This design was run with a modified .lib file in place of the original IHP SG13G2 PDK's. Gate delays, capacitances and power were changed (see the excerpt below), so these are not the results of the original IHP SG13G2. The PDK's .lef, .gds and wire RC files are unchanged.

<file path="config.mk">
export PLATFORM = ihp-sg13g2
export DESIGN_NAME = request_arbiter8
export DESIGN_NICKNAME = d
export VERILOG_FILES = /design/src/rtl/request_arbiter8.sv
export SDC_FILE = /design/constraint.sdc
export NUM_CORES = 1
export LEC_CHECK = 0
export BUFFER_PORTS_ARGS = -buffer_cell sg13g2_buf_2
export CELL_PAD_IN_SITES_DETAIL_PLACEMENT = 0
export CELL_PAD_IN_SITES_GLOBAL_PLACEMENT = 1
export CORE_MARGIN = 20
export CORE_UTILIZATION = 40
export DETAILED_ROUTE_END_ITERATION = 6
export LIB_FILES = /design/modified/sg13g2_stdcell_typ_1p20V_25C.lib
export PLACE_DENSITY_LB_ADDON = 0.2
export SETUP_SLACK_MARGIN = 0.4
export SKIP_CTS_REPAIR_TIMING = 1
export SYNTH_ARGS = -nofsm -noshare
export SYNTH_HDL_FRONTEND = slang
export SYNTH_SLANG_ARGS = --single-unit
</file>
<file path="constraint.sdc">
create_clock -name clk -period 1.9 [get_ports clk]
set_clock_uncertainty 0.05 [all_clocks]
set_input_delay 0.285 -clock clk [delete_from_list [all_inputs] [get_ports clk]]
set_output_delay 0.285 -clock clk [all_outputs]
set_load 0.05 [all_outputs]
</file>
<file path="src/rtl/request_arbiter8.sv">
// -----------------------------------------------------------------------------
// request_arbiter8
//
// Shares one resource among 8 requesters. The winner is chosen either by fixed
// priority (client 7 highest) or by a rotating round-robin search that starts
// just below the previous winner. A grant is held until the holder drops its
// request or, when MAX_HOLD is non-zero, until the holder has owned the
// resource for MAX_HOLD consecutive cycles. Every release is followed by one
// idle cycle in which the next winner is chosen.
//
// Parameters
//   MAX_HOLD   max consecutive grant cycles per holder, 0 = unlimited (0..255)
//
// Ports
//   clk        clock, rising edge
//   rst        asynchronous reset, active-high
//   req[7:0]   level-sensitive request vector, req[i] from client i
//   rr_en      1 = round-robin, 0 = fixed priority
//   gnt[7:0]   one-hot grant, all-zero when idle
//   gnt_id     binary index of the granted client, 0 when idle
//   gnt_valid  high while a grant is active
//   timeout    one-cycle pulse when a grant is revoked by the hold limit
// -----------------------------------------------------------------------------
module request_arbiter8 #(
    parameter int unsigned MAX_HOLD = 16
) (
    input  logic       clk,
    input  logic       rst,
    input  logic [7:0] req,
    input  logic       rr_en,
    output logic [7:0] gnt,
    output logic [2:0] gnt_id,
    output logic       gnt_valid,
    output logic       timeout
);

    localparam logic [0:0] IDLE  = 1'b0;
    localparam logic [0:0] GRANT = 1'b1;

    localparam logic [7:0] HOLD_LIMIT = 8'(MAX_HOLD);

    logic [0:0] state;
    logic [7:0] hold_cnt;
    logic [2:0] last_id;

    logic [2:0] win_id;
    logic       limit_hit;

    // Winner selection. Fixed priority scans 7 down to 0; round-robin scans
    // from last_id-1 downward with 3-bit wraparound, so the previous winner is
    // the last candidate considered. With last_id = 0 both scans coincide.
    always_comb begin
        // NOTE: every variable gets a default before the loop so no path
        // leaves it unassigned and no latch is inferred.
        win_id = 3'd0;
        for (int k = 7; k >= 0; k--) begin
            logic [2:0] idx;
            idx = rr_en ? (last_id - 3'(k + 1)) : 3'(7 - k);
            // Scanning from the lowest-priority candidate upward lets the
            // last match written be the highest-priority one.
            if (req[idx]) begin
                win_id = idx;
            end
        end
    end

    assign limit_hit = (MAX_HOLD != 0) && (hold_cnt == HOLD_LIMIT);

    // NOTE: all state updates use non-blocking assignments so every register
    // samples the pre-edge values regardless of statement order.
    always_ff @(posedge clk or posedge rst) begin
        if (rst) begin
            state     <= IDLE;
            gnt       <= 8'h00;
            gnt_id    <= 3'd0;
            gnt_valid <= 1'b0;
            timeout   <= 1'b0;
            hold_cnt  <= 8'd0;
            last_id   <= 3'd0;
        end else if (state == IDLE) begin
            timeout <= 1'b0;
            if (req != 8'h00) begin
                state     <= GRANT;
                gnt       <= 8'h01 << win_id;
                gnt_id    <= win_id;
                gnt_valid <= 1'b1;
                hold_cnt  <= 8'd1;
                last_id   <= win_id;
            end
        end else begin
            // Only the holder's own request bit matters while a grant is live;
            // other clients are neither preempting nor remembered.
            if (!req[gnt_id] || limit_hit) begin
                state     <= IDLE;
                gnt       <= 8'h00;
                gnt_id    <= 3'd0;
                gnt_valid <= 1'b0;
                hold_cnt  <= 8'd0;
                timeout   <= req[gnt_id];
            end else if (hold_cnt != 8'hFF) begin
                hold_cnt <= hold_cnt + 8'd1;
            end
        end
    end

endmodule

</file>
<file path="ihp-sg13g2_excerpts/config.mk">
# From ihp-sg13g2/config.mk (excerpt)
# The design's config.mk overrides what is set with ?=.
export DONT_USE_CELLS += \
sg13g2_lgcp_1 \
sg13g2_sighold \
sg13g2_slgcp_1 \
sg13g2_dfrbp_2
export IO_PLACER_V ?= Metal2
export IO_PLACER_H ?= Metal3
export MIN_ROUTING_LAYER    ?= Metal2
export MAX_ROUTING_LAYER    ?= Metal5
</file>
<file path="ihp-sg13g2_excerpts/tech.lef">
# From ihp-sg13g2/lef/sg13g2_tech.lef (excerpt)
LAYER Metal2
  TYPE ROUTING ;
  DIRECTION VERTICAL ;
  PITCH 0.48 ;
  WIDTH 0.20 ;
END Metal2
LAYER Metal3
  TYPE ROUTING ;
  DIRECTION HORIZONTAL ;
  PITCH 0.42 ;
  WIDTH 0.20 ;
END Metal3
LAYER Metal4
  TYPE ROUTING ;
  DIRECTION VERTICAL ;
  PITCH 0.48 ;
  WIDTH 0.20 ;
END Metal4
LAYER Metal5
  TYPE ROUTING ;
  DIRECTION HORIZONTAL ;
  PITCH 0.42 ;
  WIDTH 0.20 ;
END Metal5
# From ihp-sg13g2/lef/sg13g2_stdcell.lef (excerpt)
SITE CoreSite
  CLASS CORE ;
  SIZE 0.48 BY 3.78 ;
END CoreSite
</file>
<file path="ihp-sg13g2_excerpts/setRC.tcl">
# From ihp-sg13g2/setRC.tcl (excerpt)
# Resistance in kohm and capacitance in pF, per um of wire. Final timing uses extracted values instead.
set_layer_rc -layer Metal2 -resistance 2.53519E-03 -capacitance 1.69121E-04
set_layer_rc -layer Metal3 -resistance 1.54329E-03 -capacitance 1.82832E-04
set_layer_rc -layer Metal4 -resistance 6.31424E-04 -capacitance 1.66454E-04
set_layer_rc -layer Metal5 -resistance 6.84051E-04 -capacitance 8.57431E-05
set_wire_rc -signal -resistance 2.07259E-03 -capacitance 1.73072E-04
set_wire_rc -clock -resistance 2.48603E-03 -capacitance 1.44812E-04
</file>
<file path="ihp-sg13g2_excerpts/modified/cells.lib">
/* modified .lib: these are not the original PDK's values */
/* An excerpt, not the whole library; the values are the modified ones that the flow read. Cells:
   for some kinds of gate, the type with the most total area after synthesis of run 1. It also
   covers part of the worst setup path after layout of run 1. Some of that path's arcs have their
   delay table, with only the index points near the path's slews and loads. Where several tables fit
   an arc's edges, the slowest sets its delay; tables that set no delay on this path are left out.
   Further tables are examples, with their first few index points only. Everything else is left out.
   */
/* /design/modified/sg13g2_stdcell_typ_1p20V_25C.lib (modified) */
library (sg13g2_stdcell_typ_1p20V_25C) {
  delay_model : table_lookup;
  capacitive_load_unit (1,pf);
  leakage_power_unit : "1pW";
  time_unit : "1ns";
  voltage_unit : "1V";
  nom_voltage : 1.2;
  power_lut_template (POWER_7x7ds1) {
    variable_1 : input_transition_time;
    variable_2 : total_output_net_capacitance;
  }
  lu_table_template (TIMING_DELAY_7x7ds1) {
    variable_1 : input_net_transition;
    variable_2 : total_output_net_capacitance;
  }
  power_lut_template (passive_POWER_7x1ds1) {
    variable_1 : input_transition_time;
  }
  cell (sg13g2_a221oi_1) {
    area : 14.5152;
    cell_leakage_power : 200.477;
    pin (Y) {
      direction : "output";
      function : "!((A1*A2)+(B1*B2)+C1)";
      timing () {
        related_pin : "A2";
        timing_sense : negative_unate;
        timing_type : combinational;
        when : "(A1 * B1 * !B2 * !C1)";
        cell_rise (TIMING_DELAY_7x7ds1) {
          index_1 ("0.0186, 0.0966");
          index_2 ("0.001, 0.0234");
          values ( \
            "0.105573, 0.283268", \
            "0.13251, 0.311325" \
          );
        }
      }
    }
    pin (A1) {
      direction : "input";
      capacitance : 0.00287755;
      rise_capacitance : 0.00285301;
      fall_capacitance : 0.00290209;
    }
    pin (A2) {
      direction : "input";
      capacitance : 0.0029124;
      rise_capacitance : 0.00295924;
      fall_capacitance : 0.00286556;
    }
    pin (B1) {
      direction : "input";
      capacitance : 0.00283679;
      rise_capacitance : 0.00282872;
      fall_capacitance : 0.00284486;
    }
    pin (B2) {
      direction : "input";
      capacitance : 0.00292997;
      rise_capacitance : 0.00299269;
      fall_capacitance : 0.00286726;
    }
    pin (C1) {
      direction : "input";
      capacitance : 0.00277022;
      rise_capacitance : 0.00284537;
      fall_capacitance : 0.00269508;
    }
  }
  cell (sg13g2_and2_1) {
    area : 9.072;
    cell_leakage_power : 147.243;
    pin (X) {
      direction : "output";
      function : "(A*B)";
    }
    pin (A) {
      direction : "input";
      capacitance : 0.00325448;
      rise_capacitance : 0.00325679;
      fall_capacitance : 0.00325215;
    }
    pin (B) {
      direction : "input";
      capacitance : 0.00324623;
      rise_capacitance : 0.00331456;
      fall_capacitance : 0.00317791;
    }
  }
  cell (sg13g2_and3_1) {
    area : 12.7008;
    pin (X) {
      direction : "output";
      function : "(A*B*C)";
      timing () {
        related_pin : "C";
        timing_sense : positive_unate;
        timing_type : combinational;
        cell_fall (TIMING_DELAY_7x7ds1) {
          index_1 ("0.0966, 0.174");
          index_2 ("0.001, 0.0234");
          values ( \
            "0.153865, 0.23881", \
            "0.191151, 0.278061" \
          );
        }
      }
    }
    pin (A) {
      direction : "input";
      capacitance : 0.00324572;
      rise_capacitance : 0.00323661;
      fall_capacitance : 0.00325482;
    }
    pin (B) {
      direction : "input";
      capacitance : 0.00321844;
      rise_capacitance : 0.00327236;
      fall_capacitance : 0.00316453;
    }
    pin (C) {
      direction : "input";
      capacitance : 0.00322877;
      rise_capacitance : 0.00329806;
      fall_capacitance : 0.00315949;
    }
  }
  cell (sg13g2_buf_1) {
    area : 7.2576;
    cell_leakage_power : 187.539;
    pin (X) {
      direction : "output";
      function : "A";
    }
    pin (A) {
      direction : "input";
      capacitance : 0.00287451;
      rise_capacitance : 0.00291177;
      fall_capacitance : 0.00283724;
    }
  }
  cell (sg13g2_buf_8) {
    area : 23.5872;
    pin (X) {
      direction : "output";
      function : "A";
      timing () {
        related_pin : "A";
        timing_sense : positive_unate;
        timing_type : combinational;
        cell_rise (TIMING_DELAY_7x7ds1) {
          index_1 ("0.0186, 0.0966, 0.174");
          index_2 ("0.001, 0.1872");
          values ( \
            "0.0564291, 0.129998", \
            "0.0946153, 0.169372", \
            "0.119459, 0.196199" \
          );
        }
      }
    }
    pin (A) {
      direction : "input";
      capacitance : 0.0108785;
      rise_capacitance : 0.0110602;
      fall_capacitance : 0.0106969;
    }
  }
  cell (sg13g2_dfrbpq_1) {
    area : 48.9888;
    cell_leakage_power : 939.349;
    pin (Q) {
      direction : "output";
      function : "IQ";
    }
    pin (CLK) {
      direction : "input";
      capacitance : 0.00335131;
      rise_capacitance : 0.00359291;
      fall_capacitance : 0.00306944;
      internal_power () {
        rise_power (passive_POWER_7x1ds1) {
          index_1 ("0.0186, 0.0966, 0.174");
          values ( \
            "0.0146922, 0.0141785, 0.0142136" \
          );
        }
      }
    }
    pin (D) {
      direction : "input";
      capacitance : 0.00171774;
      rise_capacitance : 0.00170553;
      fall_capacitance : 0.00172996;
    }
    pin (RESET_B) {
      direction : "input";
      capacitance : 0.00615486;
      rise_capacitance : 0.00616687;
      fall_capacitance : 0.00614484;
    }
    ff (IQ,IQN) {
      clear : "RESET_B'";
      clocked_on : "CLK";
      next_state : "D";
    }
  }
  cell (sg13g2_dfrbpq_2) {
    area : 50.8032;
    pin (Q) {
      direction : "output";
      function : "IQ";
      timing () {
        related_pin : "CLK";
        timing_sense : non_unate;
        timing_type : rising_edge;
        cell_rise (TIMING_DELAY_7x7ds1) {
          index_1 ("0.0186, 0.0966");
          index_2 ("0.001, 0.0468");
          values ( \
            "0.211024, 0.301449", \
            "0.258335, 0.348749" \
          );
        }
      }
    }
    pin (CLK) {
      direction : "input";
      capacitance : 0.00336266;
      rise_capacitance : 0.00360467;
      fall_capacitance : 0.00308031;
    }
    pin (D) {
      direction : "input";
      capacitance : 0.00172217;
      rise_capacitance : 0.00171013;
      fall_capacitance : 0.00173422;
    }
    pin (RESET_B) {
      direction : "input";
      capacitance : 0.00620817;
      rise_capacitance : 0.00622071;
      fall_capacitance : 0.00619773;
    }
    ff (IQ,IQN) {
      clear : "RESET_B'";
      clocked_on : "CLK";
      next_state : "D";
    }
  }
  cell (sg13g2_inv_1) {
    area : 5.4432;
    cell_leakage_power : 73.7137;
    pin (Y) {
      direction : "output";
      function : "!(A)";
      timing () {
        related_pin : "A";
        timing_sense : negative_unate;
        timing_type : combinational;
        cell_rise (TIMING_DELAY_7x7ds1) {
          index_1 ("0.0186, 0.0966");
          index_2 ("0.001, 0.0234, 0.039");
          values ( \
            "0.01748, 0.0721624, 0.108916", \
            "0.0338584, 0.108272, 0.146491" \
          );
        }
      }
    }
    pin (A) {
      direction : "input";
      capacitance : 0.00306817;
      rise_capacitance : 0.00312354;
      fall_capacitance : 0.00301281;
    }
  }
  cell (sg13g2_mux2_1) {
    area : 18.144;
    pin (X) {
      direction : "output";
      function : "(!S*A0)+(S*A1)";
      timing () {
        related_pin : "S";
        timing_sense : negative_unate;
        timing_type : combinational;
        when : "(A0 * !A1)";
        cell_fall (TIMING_DELAY_7x7ds1) {
          index_1 ("0.0186, 0.0966, 0.174");
          index_2 ("0.001, 0.0234, 0.039");
          values ( \
            "0.177417, 0.261996, 0.308238", \
            "0.22015, 0.304636, 0.351035", \
            "0.24738, 0.331716, 0.378305" \
          );
        }
      }
    }
    pin (A0) {
      direction : "input";
      capacitance : 0.00275274;
      rise_capacitance : 0.00279478;
      fall_capacitance : 0.0027107;
    }
    pin (A1) {
      direction : "input";
      capacitance : 0.00285576;
      rise_capacitance : 0.00289763;
      fall_capacitance : 0.0028139;
    }
    pin (S) {
      direction : "input";
      capacitance : 0.00499981;
      rise_capacitance : 0.00504562;
      fall_capacitance : 0.00495399;
    }
  }
  cell (sg13g2_mux4_1) {
    area : 38.1024;
    cell_leakage_power : 878.803;
    pin (X) {
      direction : "output";
      function : "(A0*(!S0*!S1))+(A1*(S0*!S1))+(A2*(!S0*S1))+(A3*(S0*S1))";
      internal_power () {
        related_pin : "S1";
        rise_power (POWER_7x7ds1) {
          index_1 ("0.0186, 0.0966");
          index_2 ("0.001, 0.0234, 0.039");
          values ( \
            "0.00728774, 0.00758096, 0.00762574", \
            "0.00757527, 0.00793042, 0.00795375" \
          );
        }
      }
    }
    pin (A0) {
      direction : "input";
      capacitance : 0.00275458;
      rise_capacitance : 0.00279762;
      fall_capacitance : 0.00271153;
    }
    pin (A1) {
      direction : "input";
      capacitance : 0.00273214;
      rise_capacitance : 0.00277254;
      fall_capacitance : 0.00269175;
    }
    pin (A2) {
      direction : "input";
      capacitance : 0.00275324;
      rise_capacitance : 0.00279457;
      fall_capacitance : 0.00271191;
    }
    pin (A3) {
      direction : "input";
      capacitance : 0.00281438;
      rise_capacitance : 0.00285456;
      fall_capacitance : 0.0027742;
    }
    pin (S0) {
      direction : "input";
      capacitance : 0.00816629;
      rise_capacitance : 0.00973235;
      fall_capacitance : 0.00660023;
    }
    pin (S1) {
      direction : "input";
      capacitance : 0.00496787;
      rise_capacitance : 0.00502257;
      fall_capacitance : 0.00491317;
    }
  }
  cell (sg13g2_nand2_1) {
    area : 7.2576;
    cell_leakage_power : 160.054;
    pin (Y) {
      direction : "output";
      function : "!(A*B)";
      timing () {
        related_pin : "A";
        timing_sense : negative_unate;
        timing_type : combinational;
        cell_rise (TIMING_DELAY_7x7ds1) {
          index_1 ("0.0186, 0.0966, 0.174");
          index_2 ("0.001, 0.0234");
          values ( \
            "0.0288519, 0.110313", \
            "0.0555061, 0.164482", \
            "0.0688077, 0.207401" \
          );
        }
      }
    }
    pin (A) {
      direction : "input";
      capacitance : 0.00268391;
      rise_capacitance : 0.00272271;
      fall_capacitance : 0.00264512;
    }
    pin (B) {
      direction : "input";
      capacitance : 0.00276965;
      rise_capacitance : 0.00287931;
      fall_capacitance : 0.00265999;
    }
  }
  cell (sg13g2_nor2b_1) {
    area : 9.072;
    cell_leakage_power : 194.084;
    pin (Y) {
      direction : "output";
      function : "!(A+!B_N)";
      timing () {
        related_pin : "A";
        timing_sense : negative_unate;
        timing_type : combinational;
        cell_rise (TIMING_DELAY_7x7ds1) {
          index_1 ("0.0186, 0.0966, 0.174");
          index_2 ("0.001, 0.0234");
          values ( \
            "0.0445057, 0.211791", \
            "0.0734002, 0.256234", \
            "0.0889765, 0.298371" \
          );
        }
      }
    }
    pin (A) {
      direction : "input";
      capacitance : 0.00251419;
      rise_capacitance : 0.00257775;
      fall_capacitance : 0.00245064;
    }
    pin (B_N) {
      direction : "input";
      capacitance : 0.0019487;
      rise_capacitance : 0.00197467;
      fall_capacitance : 0.00192274;
    }
  }
  cell (sg13g2_o21ai_1) {
    area : 9.072;
    cell_leakage_power : 148.169;
    pin (Y) {
      direction : "output";
      function : "!((A1+A2)*B1)";
      timing () {
        related_pin : "A1";
        timing_sense : negative_unate;
        timing_type : combinational;
        cell_rise (TIMING_DELAY_7x7ds1) {
          index_1 ("0.0186, 0.0966");
          index_2 ("0.001, 0.0234");
          values ( \
            "0.098257, 0.328732", \
            "0.140162, 0.376367" \
          );
        }
        cell_fall (TIMING_DELAY_7x7ds1) {
          index_1 ("0.0966, 0.174, 0.3294");
          index_2 ("0.001, 0.0234");
          values ( \
            "0.107622, 0.259536", \
            "0.132132, 0.303258", \
            "0.163861, 0.374187" \
          );
        }
      }
      internal_power () {
        related_pin : "B1";
        rise_power (POWER_7x7ds1) {
          index_1 ("0.0186, 0.0966, 0.174");
          index_2 ("0.001, 0.0234");
          values ( \
            "0.00163983, 0.00213711", \
            "0.00149133, 0.00190857", \
            "0.0016349, 0.0017685" \
          );
        }
      }
    }
    pin (A1) {
      direction : "input";
      capacitance : 0.00407958;
      rise_capacitance : 0.00419166;
      fall_capacitance : 0.00396749;
    }
    pin (A2) {
      direction : "input";
      capacitance : 0.00404213;
      rise_capacitance : 0.00426832;
      fall_capacitance : 0.00381593;
    }
    pin (B1) {
      direction : "input";
      capacitance : 0.00388365;
      rise_capacitance : 0.00399254;
      fall_capacitance : 0.00377476;
    }
  }
  cell (sg13g2_or2_1) {
    area : 9.072;
    cell_leakage_power : 121.789;
    pin (X) {
      direction : "output";
      function : "(A+B)";
      timing () {
        related_pin : "A";
        timing_sense : positive_unate;
        timing_type : combinational;
        cell_rise (TIMING_DELAY_7x7ds1) {
          index_1 ("0.0186, 0.0966");
          index_2 ("0.001, 0.0234, 0.039");
          values ( \
            "0.0512937, 0.11133, 0.150854", \
            "0.0851127, 0.145625, 0.185198" \
          );
        }
      }
    }
    pin (A) {
      direction : "input";
      capacitance : 0.00254281;
      rise_capacitance : 0.00253308;
      fall_capacitance : 0.00255254;
    }
    pin (B) {
      direction : "input";
      capacitance : 0.00236603;
      rise_capacitance : 0.00241943;
      fall_capacitance : 0.00231263;
    }
  }
  cell (sg13g2_xor2_1) {
    area : 14.5152;
    cell_leakage_power : 349.304;
    pin (X) {
      direction : "output";
      function : "(A^B)";
      timing () {
        related_pin : "A";
        timing_sense : non_unate;
        timing_type : combinational;
        cell_rise (TIMING_DELAY_7x7ds1) {
          index_1 ("0.0186, 0.0966");
          index_2 ("0.001, 0.0234, 0.039");
          values ( \
            "0.0581389, 0.18876, 0.278223", \
            "0.0864662, 0.221529, 0.311283" \
          );
        }
      }
    }
    pin (A) {
      direction : "input";
      capacitance : 0.0052282;
      rise_capacitance : 0.00529042;
      fall_capacitance : 0.00516596;
    }
    pin (B) {
      direction : "input";
      capacitance : 0.00467341;
      rise_capacitance : 0.00474726;
      fall_capacitance : 0.00459955;
    }
  }
}
</file>
The following results are with the modified .lib, not the original.
# ---- The excerpt's cells in the synthesized netlist of run 1
# cell_type count total_area_um2
set synth_cell_usage {}
lappend synth_cell_usage {dfrbpq_1 25 1224.7}
lappend synth_cell_usage {o21ai_1 40 362.9}
lappend synth_cell_usage {mux4_1 8 304.8}
lappend synth_cell_usage {mux2_1 16 290.3}
lappend synth_cell_usage {nand2_1 35 254.0}
lappend synth_cell_usage {a221oi_1 11 159.7}
lappend synth_cell_usage {and2_1 12 108.9}
lappend synth_cell_usage {nor2b_1 9 81.6}
lappend synth_cell_usage {or2_1 9 81.6}
lappend synth_cell_usage {and3_1 6 76.2}
lappend synth_cell_usage {inv_1 13 70.8}
lappend synth_cell_usage {buf_1 7 50.8}
lappend synth_cell_usage {buf_8 2 47.2}
lappend synth_cell_usage {xor2_1 1 14.5}
lappend synth_cell_usage {{types not in the excerpt (20)} 97 1024.8}
lappend synth_cell_usage {{all cells} 291 4152.8}

# ---- Worst setup path after layout of run 1, arc by arc
# Loads are pin plus wire capacitance. Wire resistance can move a delay away from a plain table lookup.
dict set report layout_launch {
  kind {flip-flop to flip-flop}
  launch_clock_arrival_ns 0.2063
}
# cell_type arc edge_in_out wire_delay_in_ns input_slew_ns fanout output_load_pF cell_delay_ns
set layout_path_arcs {}
lappend layout_path_arcs {dfrbpq_2 {CLK to Q} {rise to rise} 0.0000 0.0562 3 0.0348 0.3002}
lappend layout_path_arcs {buf_8 {A to X} {rise to rise} 0.0002 0.1021 5 0.0304 0.1080}
lappend layout_path_arcs {and2_2 {A to X} {rise to rise} 0.0005 0.0317 2 0.0114 0.1514}
lappend layout_path_arcs {mux2_1 {S to X} {rise to fall} 0.0001 0.0582 3 0.0144 0.2495}
lappend layout_path_arcs {mux2_2 {A1 to X} {fall to fall} 0.0002 0.0867 4 0.0230 0.2415}
lappend layout_path_arcs {a221oi_1 {A2 to Y} {fall to rise} 0.0003 0.0868 1 0.0091 0.1936}
lappend layout_path_arcs {o21ai_1 {A1 to Y} {rise to fall} 0.0002 0.1619 2 0.0101 0.1967}
lappend layout_path_arcs {and3_1 {C to X} {fall to fall} 0.0001 0.1310 2 0.0105 0.2069}
lappend layout_path_arcs {o21ai_1 {A1 to Y} {fall to rise} 0.0001 0.0646 2 0.0112 0.2289}
lappend layout_path_arcs {o21ai_1 {A1 to Y} {rise to fall} 0.0001 0.2137 1 0.0021 0.1495}
dict set report layout_capture {
  arrival_ns 2.2342
  required_time_ns 1.8933
  slack_ns -0.3409
}

The following results are with the modified .lib, not the original.
==> results of run 1 <==
-- cells by family (layout without fill, tap and decap cells) --
group                  count (synthesis)  count (layout)
AND/OR/NAND/NOR                      131             131
AO/OA/AOI/OAI                         85              85
flip-flops                            25              25
buffers and inverters                 25             180
multiplexers                          24              24
XOR/XNOR                               1               1
-- metrics by stage --
stage | std cells | instance area (sq um) | hold slack (ns) | utilization, %
finish | 446 | 5652 | 0.2958 | 56.78
global route | 446 | 5652 | 0.3225 | 56.78
CTS | 415 | 5227 | 0.3052 | 52.52
detailed placement | 407 | 5127 | 0.2847 | 51.51
global placement | 407 | 5127 | 0.2794 | 51.51
floorplan | 291 | 4228 | 0.2680 | -
-- sequential cells by signal, indices dropped and copies added (netlist names) --
signal and count:
gnt_id 3, state 1, gnt_valid 1, gnt 8, timeout 1, last_id 3
hold_cnt 8
-- how the worst max path moves through the flow --
stage,end,slack (ns)
after detailed placement,last_id[0],-0.45
after CTS,gnt[5],-0.41
after global routing,gnt[1],-0.51
after floorplan,gnt[7],-0.09
after global placement,gnt[1],-0.42
final,gnt[4],-0.34
-- power groups by stage --
stage	combinational [W]	sequential, W	clock [W]
finish	0.00276	0.00137	0.000296
global route	0.00296	0.00139	0.000327
CTS	0.00239	0.00137	0.000306
detailed placement	0.00238	0.00138	0
global placement	0.00238	0.00138	0
floorplan	0.00145	0.00153	0
-- per-layer routing --
metal / vias to the layer above / global-route usage, %
Metal3: 67 / 10.65
Metal5: - / 0
Metal2: 1188 / 17.60
Metal1: 1402 / -
Metal4: 2 / 0
-- final cells by class --
class / count / area (sq um)
Multi-Input combinational cell: 241 / 2821
Timing Repair Buffer: 159 / 1413
Sequential cell: 25 / 1241
Fill cell: 571 / 4302
Inverter: 13 / 76.20
Clock buffer: 8 / 99.79
-- critical path, cell delays in order (launching register included) --
cell,delay (ns)
sg13g2_dfrbpq_2,0.30
sg13g2_buf_8,0.11
sg13g2_and2_2,0.15
sg13g2_mux2_1,0.25
sg13g2_mux2_2,0.24
sg13g2_a221oi_1,0.19
sg13g2_o21ai_1,0.20
sg13g2_and3_1,0.21
sg13g2_o21ai_1,0.23
sg13g2_o21ai_1,0.15
-- cells in the final DEF, fill, tap and decap left out, types with 2 or more instances in the layout --
| master | count |
|---|---|
| sg13g2_nand3b_1 | 2 |
| sg13g2_o21ai_1 | 40 |
| sg13g2_and3_1 | 6 |
| sg13g2_mux2_1 | 12 |
| sg13g2_dfrbpq_2 | 9 |
| sg13g2_a221oi_1 | 11 |
| sg13g2_and2_1 | 8 |
| sg13g2_mux4_1 | 8 |
| sg13g2_mux2_2 | 4 |
| sg13g2_and4_1 | 4 |
| sg13g2_nor2b_1 | 7 |
| sg13g2_buf_8 | 9 |
| sg13g2_nor2_1 | 6 |
| sg13g2_nand3_1 | 10 |
| sg13g2_a22oi_1 | 10 |
| sg13g2_buf_4 | 7 |
| sg13g2_a21oi_1 | 13 |
| sg13g2_nand2_2 | 11 |
| sg13g2_dfrbpq_1 | 16 |
| sg13g2_and2_2 | 5 |
| sg13g2_nand2_1 | 26 |
| sg13g2_nor2b_2 | 3 |
| sg13g2_or3_1 | 5 |
| sg13g2_buf_1 | 94 |
| sg13g2_nand2b_1 | 13 |
| sg13g2_buf_2 | 57 |
| sg13g2_inv_1 | 12 |
| sg13g2_nor2_2 | 2 |
| sg13g2_nor4_1 | 4 |
| sg13g2_or2_1 | 9 |
| sg13g2_a21o_1 | 11 |
| sg13g2_nor3_2 | 7 |
==> impl_summary.txt, run 1 <==
----------------------------------------------------
[Status]
  Status ... finished, violations left
  Failing checks ... negative setup slack

[GRT]
  Number of antenna violations at the first check in global routing ... 0
  Via count of the first global-routing pass ... around 2500
  Aggregate global routing overflow ... 0
  Wire length of the first global-routing pass ... 15610 microns
  Pin count of the biggest net entering global routing ... 9
  Global-route total usage across every layer ... under 10%

[Floorplan]
  Horizontal die dimension ... 141.9 microns
  Std cell rows ... 26
  Overall die height ... 141.9 microns
  Die Outline Area ... between 20000 and 25000 sq um
  Top-level I/O count ... 24
  Initial Utilization ... 41.72%
  Core box area ... 9954 sq um
  N_taps ... 0

[Synthesis]
  Yosys top cell area share ... approximately 29%
  Post-synthesis simple-gate area fraction ... around 30%
  Distinct cell type count of the synthesized netlist ... 34
  Largest family of logic cells by synthesized area ... simple AND/OR/NAND/NOR gates
  Avg Inst Size Synth ... 14.27 sq um
  Number of instances in the synthesized netlist ... between 200 and 300
  Share of the yosys chip area belonging to registers ... 29.49%
  Cell taking the most area after synthesis ... sg13g2_dfrbpq_1
  Synthesis warning total ... 1
  Cell types with the highest counts after synthesis ... sg13g2_o21ai_1, sg13g2_nand2_1, sg13g2_dfrbpq_1
  Netlist area before placement ... 4153 sq um
  Most used DFF post-synth ... sg13g2_dfrbpq_1
  Syn Nets ... 302
  Top-count cell post-synth ... sg13g2_o21ai_1
  Xor-xnor portion of the synthesized cell area ... 0.3495%
  Number of flip-flops and latches in the synthesized netlist ... 25
  Main area contributors after synthesis ... sg13g2_dfrbpq_1, sg13g2_o21ai_1, sg13g2_mux4_1, sg13g2_mux2_1, sg13g2_nand2_1
  Compound-cell area share of the yosys netlist ... 21.40%
  Mux share of post-synthesis cell area ... 14.33%

[Worst setup path]
  Startpoint of the worst register-to-register path ... last_id[0]
  CP startpoint kind ... flip-flop
  Required time of the critical path ... between 1.5 and 2 ns
  Launching instance or port of the critical path ... last_id[0]
  Data arrival, critical path ... between 2 and 2.5 ns
  Sort of element at the end of the critical path ... flip-flop
  Depth of the worst register-to-register path ... 9
  Worst reg2reg setup slack ... -0.34 ns
  Worst Path Class, Setup ... flip-flop to flip-flop
  Crit Reg-Reg Endpoint ... gnt[4]
  Critical path fanouts, max ... 5

[Power and ir drop]
  Worst VDD drop ... 10.11 mV
  Clock network power share ... approximately 6.7%
  Sw Pwr ... 0.001578 W
  Total internal power ... ~0.0028 W
  Power Dens Cells ... 783.2 nW/um^2
  Overall power of the completed layout ... 0.004426 W
  Switching power as a share of total power ... between 30% and 40%
  Pleak ... 386.2 nW
  Comb pwr share ... 62.3%
  Fraction of power consumed by sequential logic ... 31.0%

[Clock tree]
  Maximum buffer depth of the clock tree ... 2
  Num CTS Buffers ... 5
  Clk sinks ... 25
  Cell chosen for the clock root ... sg13g2_buf_4
  Clock transition at the registers of the reported paths ... 0.06 ns
  Worst-Skew Late Latency ... 0.21 ns
  Clock tree from TritonCTS ... done
  CTS H-Tree Depth ... 2

[STA]
  Worst relative slew slack ... 89.10%
  Number of max-fanout violations in the final report ... 0
  Max frequency ... 446.2 MHz
  Pin slew with the least headroom to its limit ... ~0.27 ns
  Final-report setup violation count ... 14
  Final TNS setup ... -3.933 ns
  Slew Limit Fails ... 0
  Setup repair after global routing missed its margin ... yes
  Final worst setup slack ... -0.3409 ns
  Final cycle utilization of the critical path ... 117.9%
  Hold violation total from the final report ... 0
  Time the worst path needs with I/O delays and setup ... 2.241 ns

[Hold path]
  Cells on Worst Hold Path ... 2
  Hold Path Sink ... timeout
  Hold_sp ... timeout
  Hold Path Class ... flip-flop to flip-flop

[Run]
  Total of max-cap violations ... 0

[Detailed routing]
  Total routed wire length on the Metal2 layer ... 5566 microns
  First-pass iteration count of the detailed router ... 4
  Final wirelength ... approximately 10000 microns
  DRC violation count after routing ... 0
  Vias ... 2659
  First DRT Iteration DRCs ... between 100 and 150
  Highest routed layer ... Metal5
  Metal4 wirelength from detailed routing ... 453 microns
  Routed len/inst ... 23.16 microns
  Metal3 wire length ... approximately 4300 microns
  Post-detailed-route count of antenna-violating nets ... 0
  Post-detailed-route via-to-cell ratio ... 5.962

[Layout]
  Growth of design area from synthesis to finish ... 36.09%
  Share of cells above drive strength 1 ... 26.01%
  Net count of the finished layout ... between 400 and 500
  Antenna diode count ... 0

[Place]
  Count of port buffers added during placement ... 23
  Post-Place Worst Slack ... -0.4469 ns
  Post-DP HPWL ... 8290 microns
  RD Place Congestion ... 0.4956

----------------------------------------------------
(Power assumes the default switching activity.)
==> run 2: changes to the inputs <==
--- a/config.mk
+++ b/config.mk
@@ -12,7 +12,7 @@
 export CORE_UTILIZATION = 40
 export DETAILED_ROUTE_END_ITERATION = 6
 export LIB_FILES = /design/modified/sg13g2_stdcell_typ_1p20V_25C.lib
-export PLACE_DENSITY_LB_ADDON = 0.2
+export PLACE_DENSITY_LB_ADDON = 0.1
 export SETUP_SLACK_MARGIN = 0.4
 export SKIP_CTS_REPAIR_TIMING = 1
 export SYNTH_ARGS = -nofsm -noshare
The following results are with the modified .lib, not the original.
==> run 2 against run 1 <==
Compared with the run above: the run still ends with negative setup slack unresolved; register-to-register slack got worse by 0.11 ns; clock-buffer cell count is the same; routed wire length grew 6.2%; fmax shrank 4.6%; clock power is essentially flat; via count up 2.9%; flip-flop and latch count is the same; largest power group unchanged.
==> impl_summary.txt, run 2 (synthesized netlist as in run 1, its figures left out) <==
----------------------------------------------------
[Run]
  Total of max-cap violations ... 0

[Worst setup path]
  Launching instance or port of the critical path ... last_id[0]
  Required time of the critical path ... 1.86 ns
  Depth of the worst register-to-register path ... 8
  Critical path fanouts, max ... 7
  Startpoint of the worst register-to-register path ... last_id[0]
  Worst reg2reg setup slack ... -0.45 ns
  Data arrival, critical path ... 2.31 ns
  Crit Reg-Reg Endpoint ... gnt[3]
  CP startpoint kind ... flip-flop
  Sort of element at the end of the critical path ... flip-flop
  Worst Path Class, Setup ... flip-flop to flip-flop
  Crit path to ... gnt[3]

[Layout]
  Growth of design area from synthesis to finish ... 35.21%
  FF/Latch Area ... 1241 sq um
  Count of filler cells inserted in the layout ... 595
  Multi-input logic area ... 2792 sq um
  Antenna diode count ... 0
  Largest regs ... gnt x8, hold_cnt x8
  Net count of the finished layout ... 466
  Final Cell Area ... 5616 sq um
  Commonest cells after routing, fill and taps aside ... sg13g2_buf_1, sg13g2_buf_2, sg13g2_o21ai_1, sg13g2_nand2_1, sg13g2_dfrbpq_1
  Share of cells above drive strength 1 ... 22.37%
  Most frequent standard cell in the layout excluding fill and tap cells ... sg13g2_buf_1

[Hold path]
  Hold Path Class ... flip-flop to flip-flop

[Status]
  Failing checks ... negative setup slack
  Status ... finished, violations left

[Power and ir drop]
  Sw Pwr ... roughly 0.0016 W
  Comb pwr share ... approximately 60%
  Pleak ... 381.5 nW
  Switching power as a share of total power ... 36.50%
  Fraction of power consumed by sequential logic ... between 30% and 40%
  Clock network power share ... 6.8%
  Worst VDD drop ... around 9.9 mV
  Total internal power ... ~0.0027 W
  Power Dens Cells ... 770.7 nW/um^2

[STA]
  Hold violation total from the final report ... 0
  Number of max-fanout violations in the final report ... 0
  Final worst setup slack ... -0.4490 ns
  Final-report setup violation count ... 14
  Setup repair after global routing missed its margin ... yes
  Max frequency ... approximately 430 MHz
  Time the worst path needs with I/O delays and setup ... 2.349 ns
  Pin slew with the least headroom to its limit ... 0.3582 ns
  Slew Limit Fails ... 0
  Worst relative slew slack ... 85.72%
  Final cycle utilization of the critical path ... 123.6%

[Clock tree]
  CTS H-Tree Depth ... 2
  Num CTS Buffers ... 5
  Cell chosen for the clock root ... sg13g2_buf_4
  Clock tree from TritonCTS ... done
  Clk sinks ... 25
  Clock transition at the registers of the reported paths ... approximately 0.060 ns
  Maximum buffer depth of the clock tree ... 2
  Worst-Skew Late Latency ... 0.20 ns

[GRT]
  Global-route total usage across every layer ... 7.272%
  Number of antenna violations at the first check in global routing ... 0
  Via count of the first global-routing pass ... 2702
  Pin count of the biggest net entering global routing ... 9
  Aggregate global routing overflow ... 0
  Wire length of the first global-routing pass ... 16580 microns

[Detailed routing]
  First DRT Iteration DRCs ... 150
  First-pass iteration count of the detailed router ... 4
  Post-detailed-route via-to-cell ratio ... 6.000
  Final wirelength ... 10970 microns
  Vias ... around 2700
  Post-detailed-route count of antenna-violating nets ... 0
  DRC violation count after routing ... 0
  Routed len/inst ... 24.07 microns

[Place]
  Post-DP HPWL ... 8539 microns
  Post-place instance area ... 5224 sq um
  Post-Place Worst Slack ... -0.5249 ns
  RD Place Congestion ... a little under 0.5
  Count of port buffers added during placement ... 23

[Floorplan]
  Initial Utilization ... 41.72%
  Std cell rows ... 26
  Core box area ... 9954 sq um
  Horizontal die dimension ... 141.9 microns
  Overall die height ... 141.9 microns
  N_taps ... 0
  Top-level I/O count ... 24
  Die Outline Area ... slightly above 20000 sq um

----------------------------------------------------
[run 2: worst min path at each step]
| stage | end | slack (ns) | from | cells after the start |
|---|---|---|---|---|
| 2_1_floorplan | hold_cnt[6] | 0.27 | hold_cnt[6] | 2 |
| 3_3_place_gp | timeout | 0.28 | timeout | 2 |
| 3_5_place_dp | timeout | 0.28 | timeout | 2 |
| 4_1_cts | timeout | 0.30 | timeout | 2 |
| 5_1_grt | timeout | 0.33 | timeout | 2 |
| 6_report | timeout | 0.29 | timeout | 2 |
[run 2: metal layers]
layer / wire length (microns) / GRT usage, %
Metal5: 0 / 0
Metal4: 225 / 0
Metal3: 5164 / 12.52
Metal2: 5583 / 17.08
[run 2: critical path, stage by stage (launching register included)]
cell	delay, ns
sg13g2_dfrbpq_2	0.30
sg13g2_o21ai_1	0.35
sg13g2_nand2_1	0.20
sg13g2_and4_1	0.23
sg13g2_nor4_2	0.24
sg13g2_o21ai_1	0.15
sg13g2_a221oi_1	0.20
sg13g2_nand3_1	0.23
sg13g2_o21ai_1	0.20
[run 2: stage by stage]
stage / hold WS [ns] / total power (W) / TNS [ns] / std cells / util, %
3_5_place_dp: 0.2769 / 0.003805 / -5.604 / 418 / 52.48
3_3_place_gp: 0.2759 / 0.003809 / -5.407 / 418 / 52.48
6_report: 0.2935 / 0.004328 / -5.175 / 456 / 56.42
5_1_grt: 0.3259 / 0.004565 / -6.838 / 456 / 56.42
2_1_floorplan: 0.2680 / 0.002976 / -0.6634 / 291 / -
4_1_cts: 0.2975 / 0.004108 / -5.229 / 426 / 53.48
[run 2: final cells by class]
class,count,share of cell area [%]
multi-input combinational,241,49.73
timing repair buffer,169,25.11
sequential,25,22.10
clock buffer,8,1.777
inverter,13,1.292
[run 2: power groups by stage]
stage	clock network [W]	logic [W]	registers, W
floorplan	0	0.00145	0.00153
global placement	0	0.00241	0.00140
detailed placement	0	0.00240	0.00140
CTS	0.000304	0.00242	0.00139
global route	0.000325	0.00284	0.00140
finish	0.000296	0.00265	0.00139
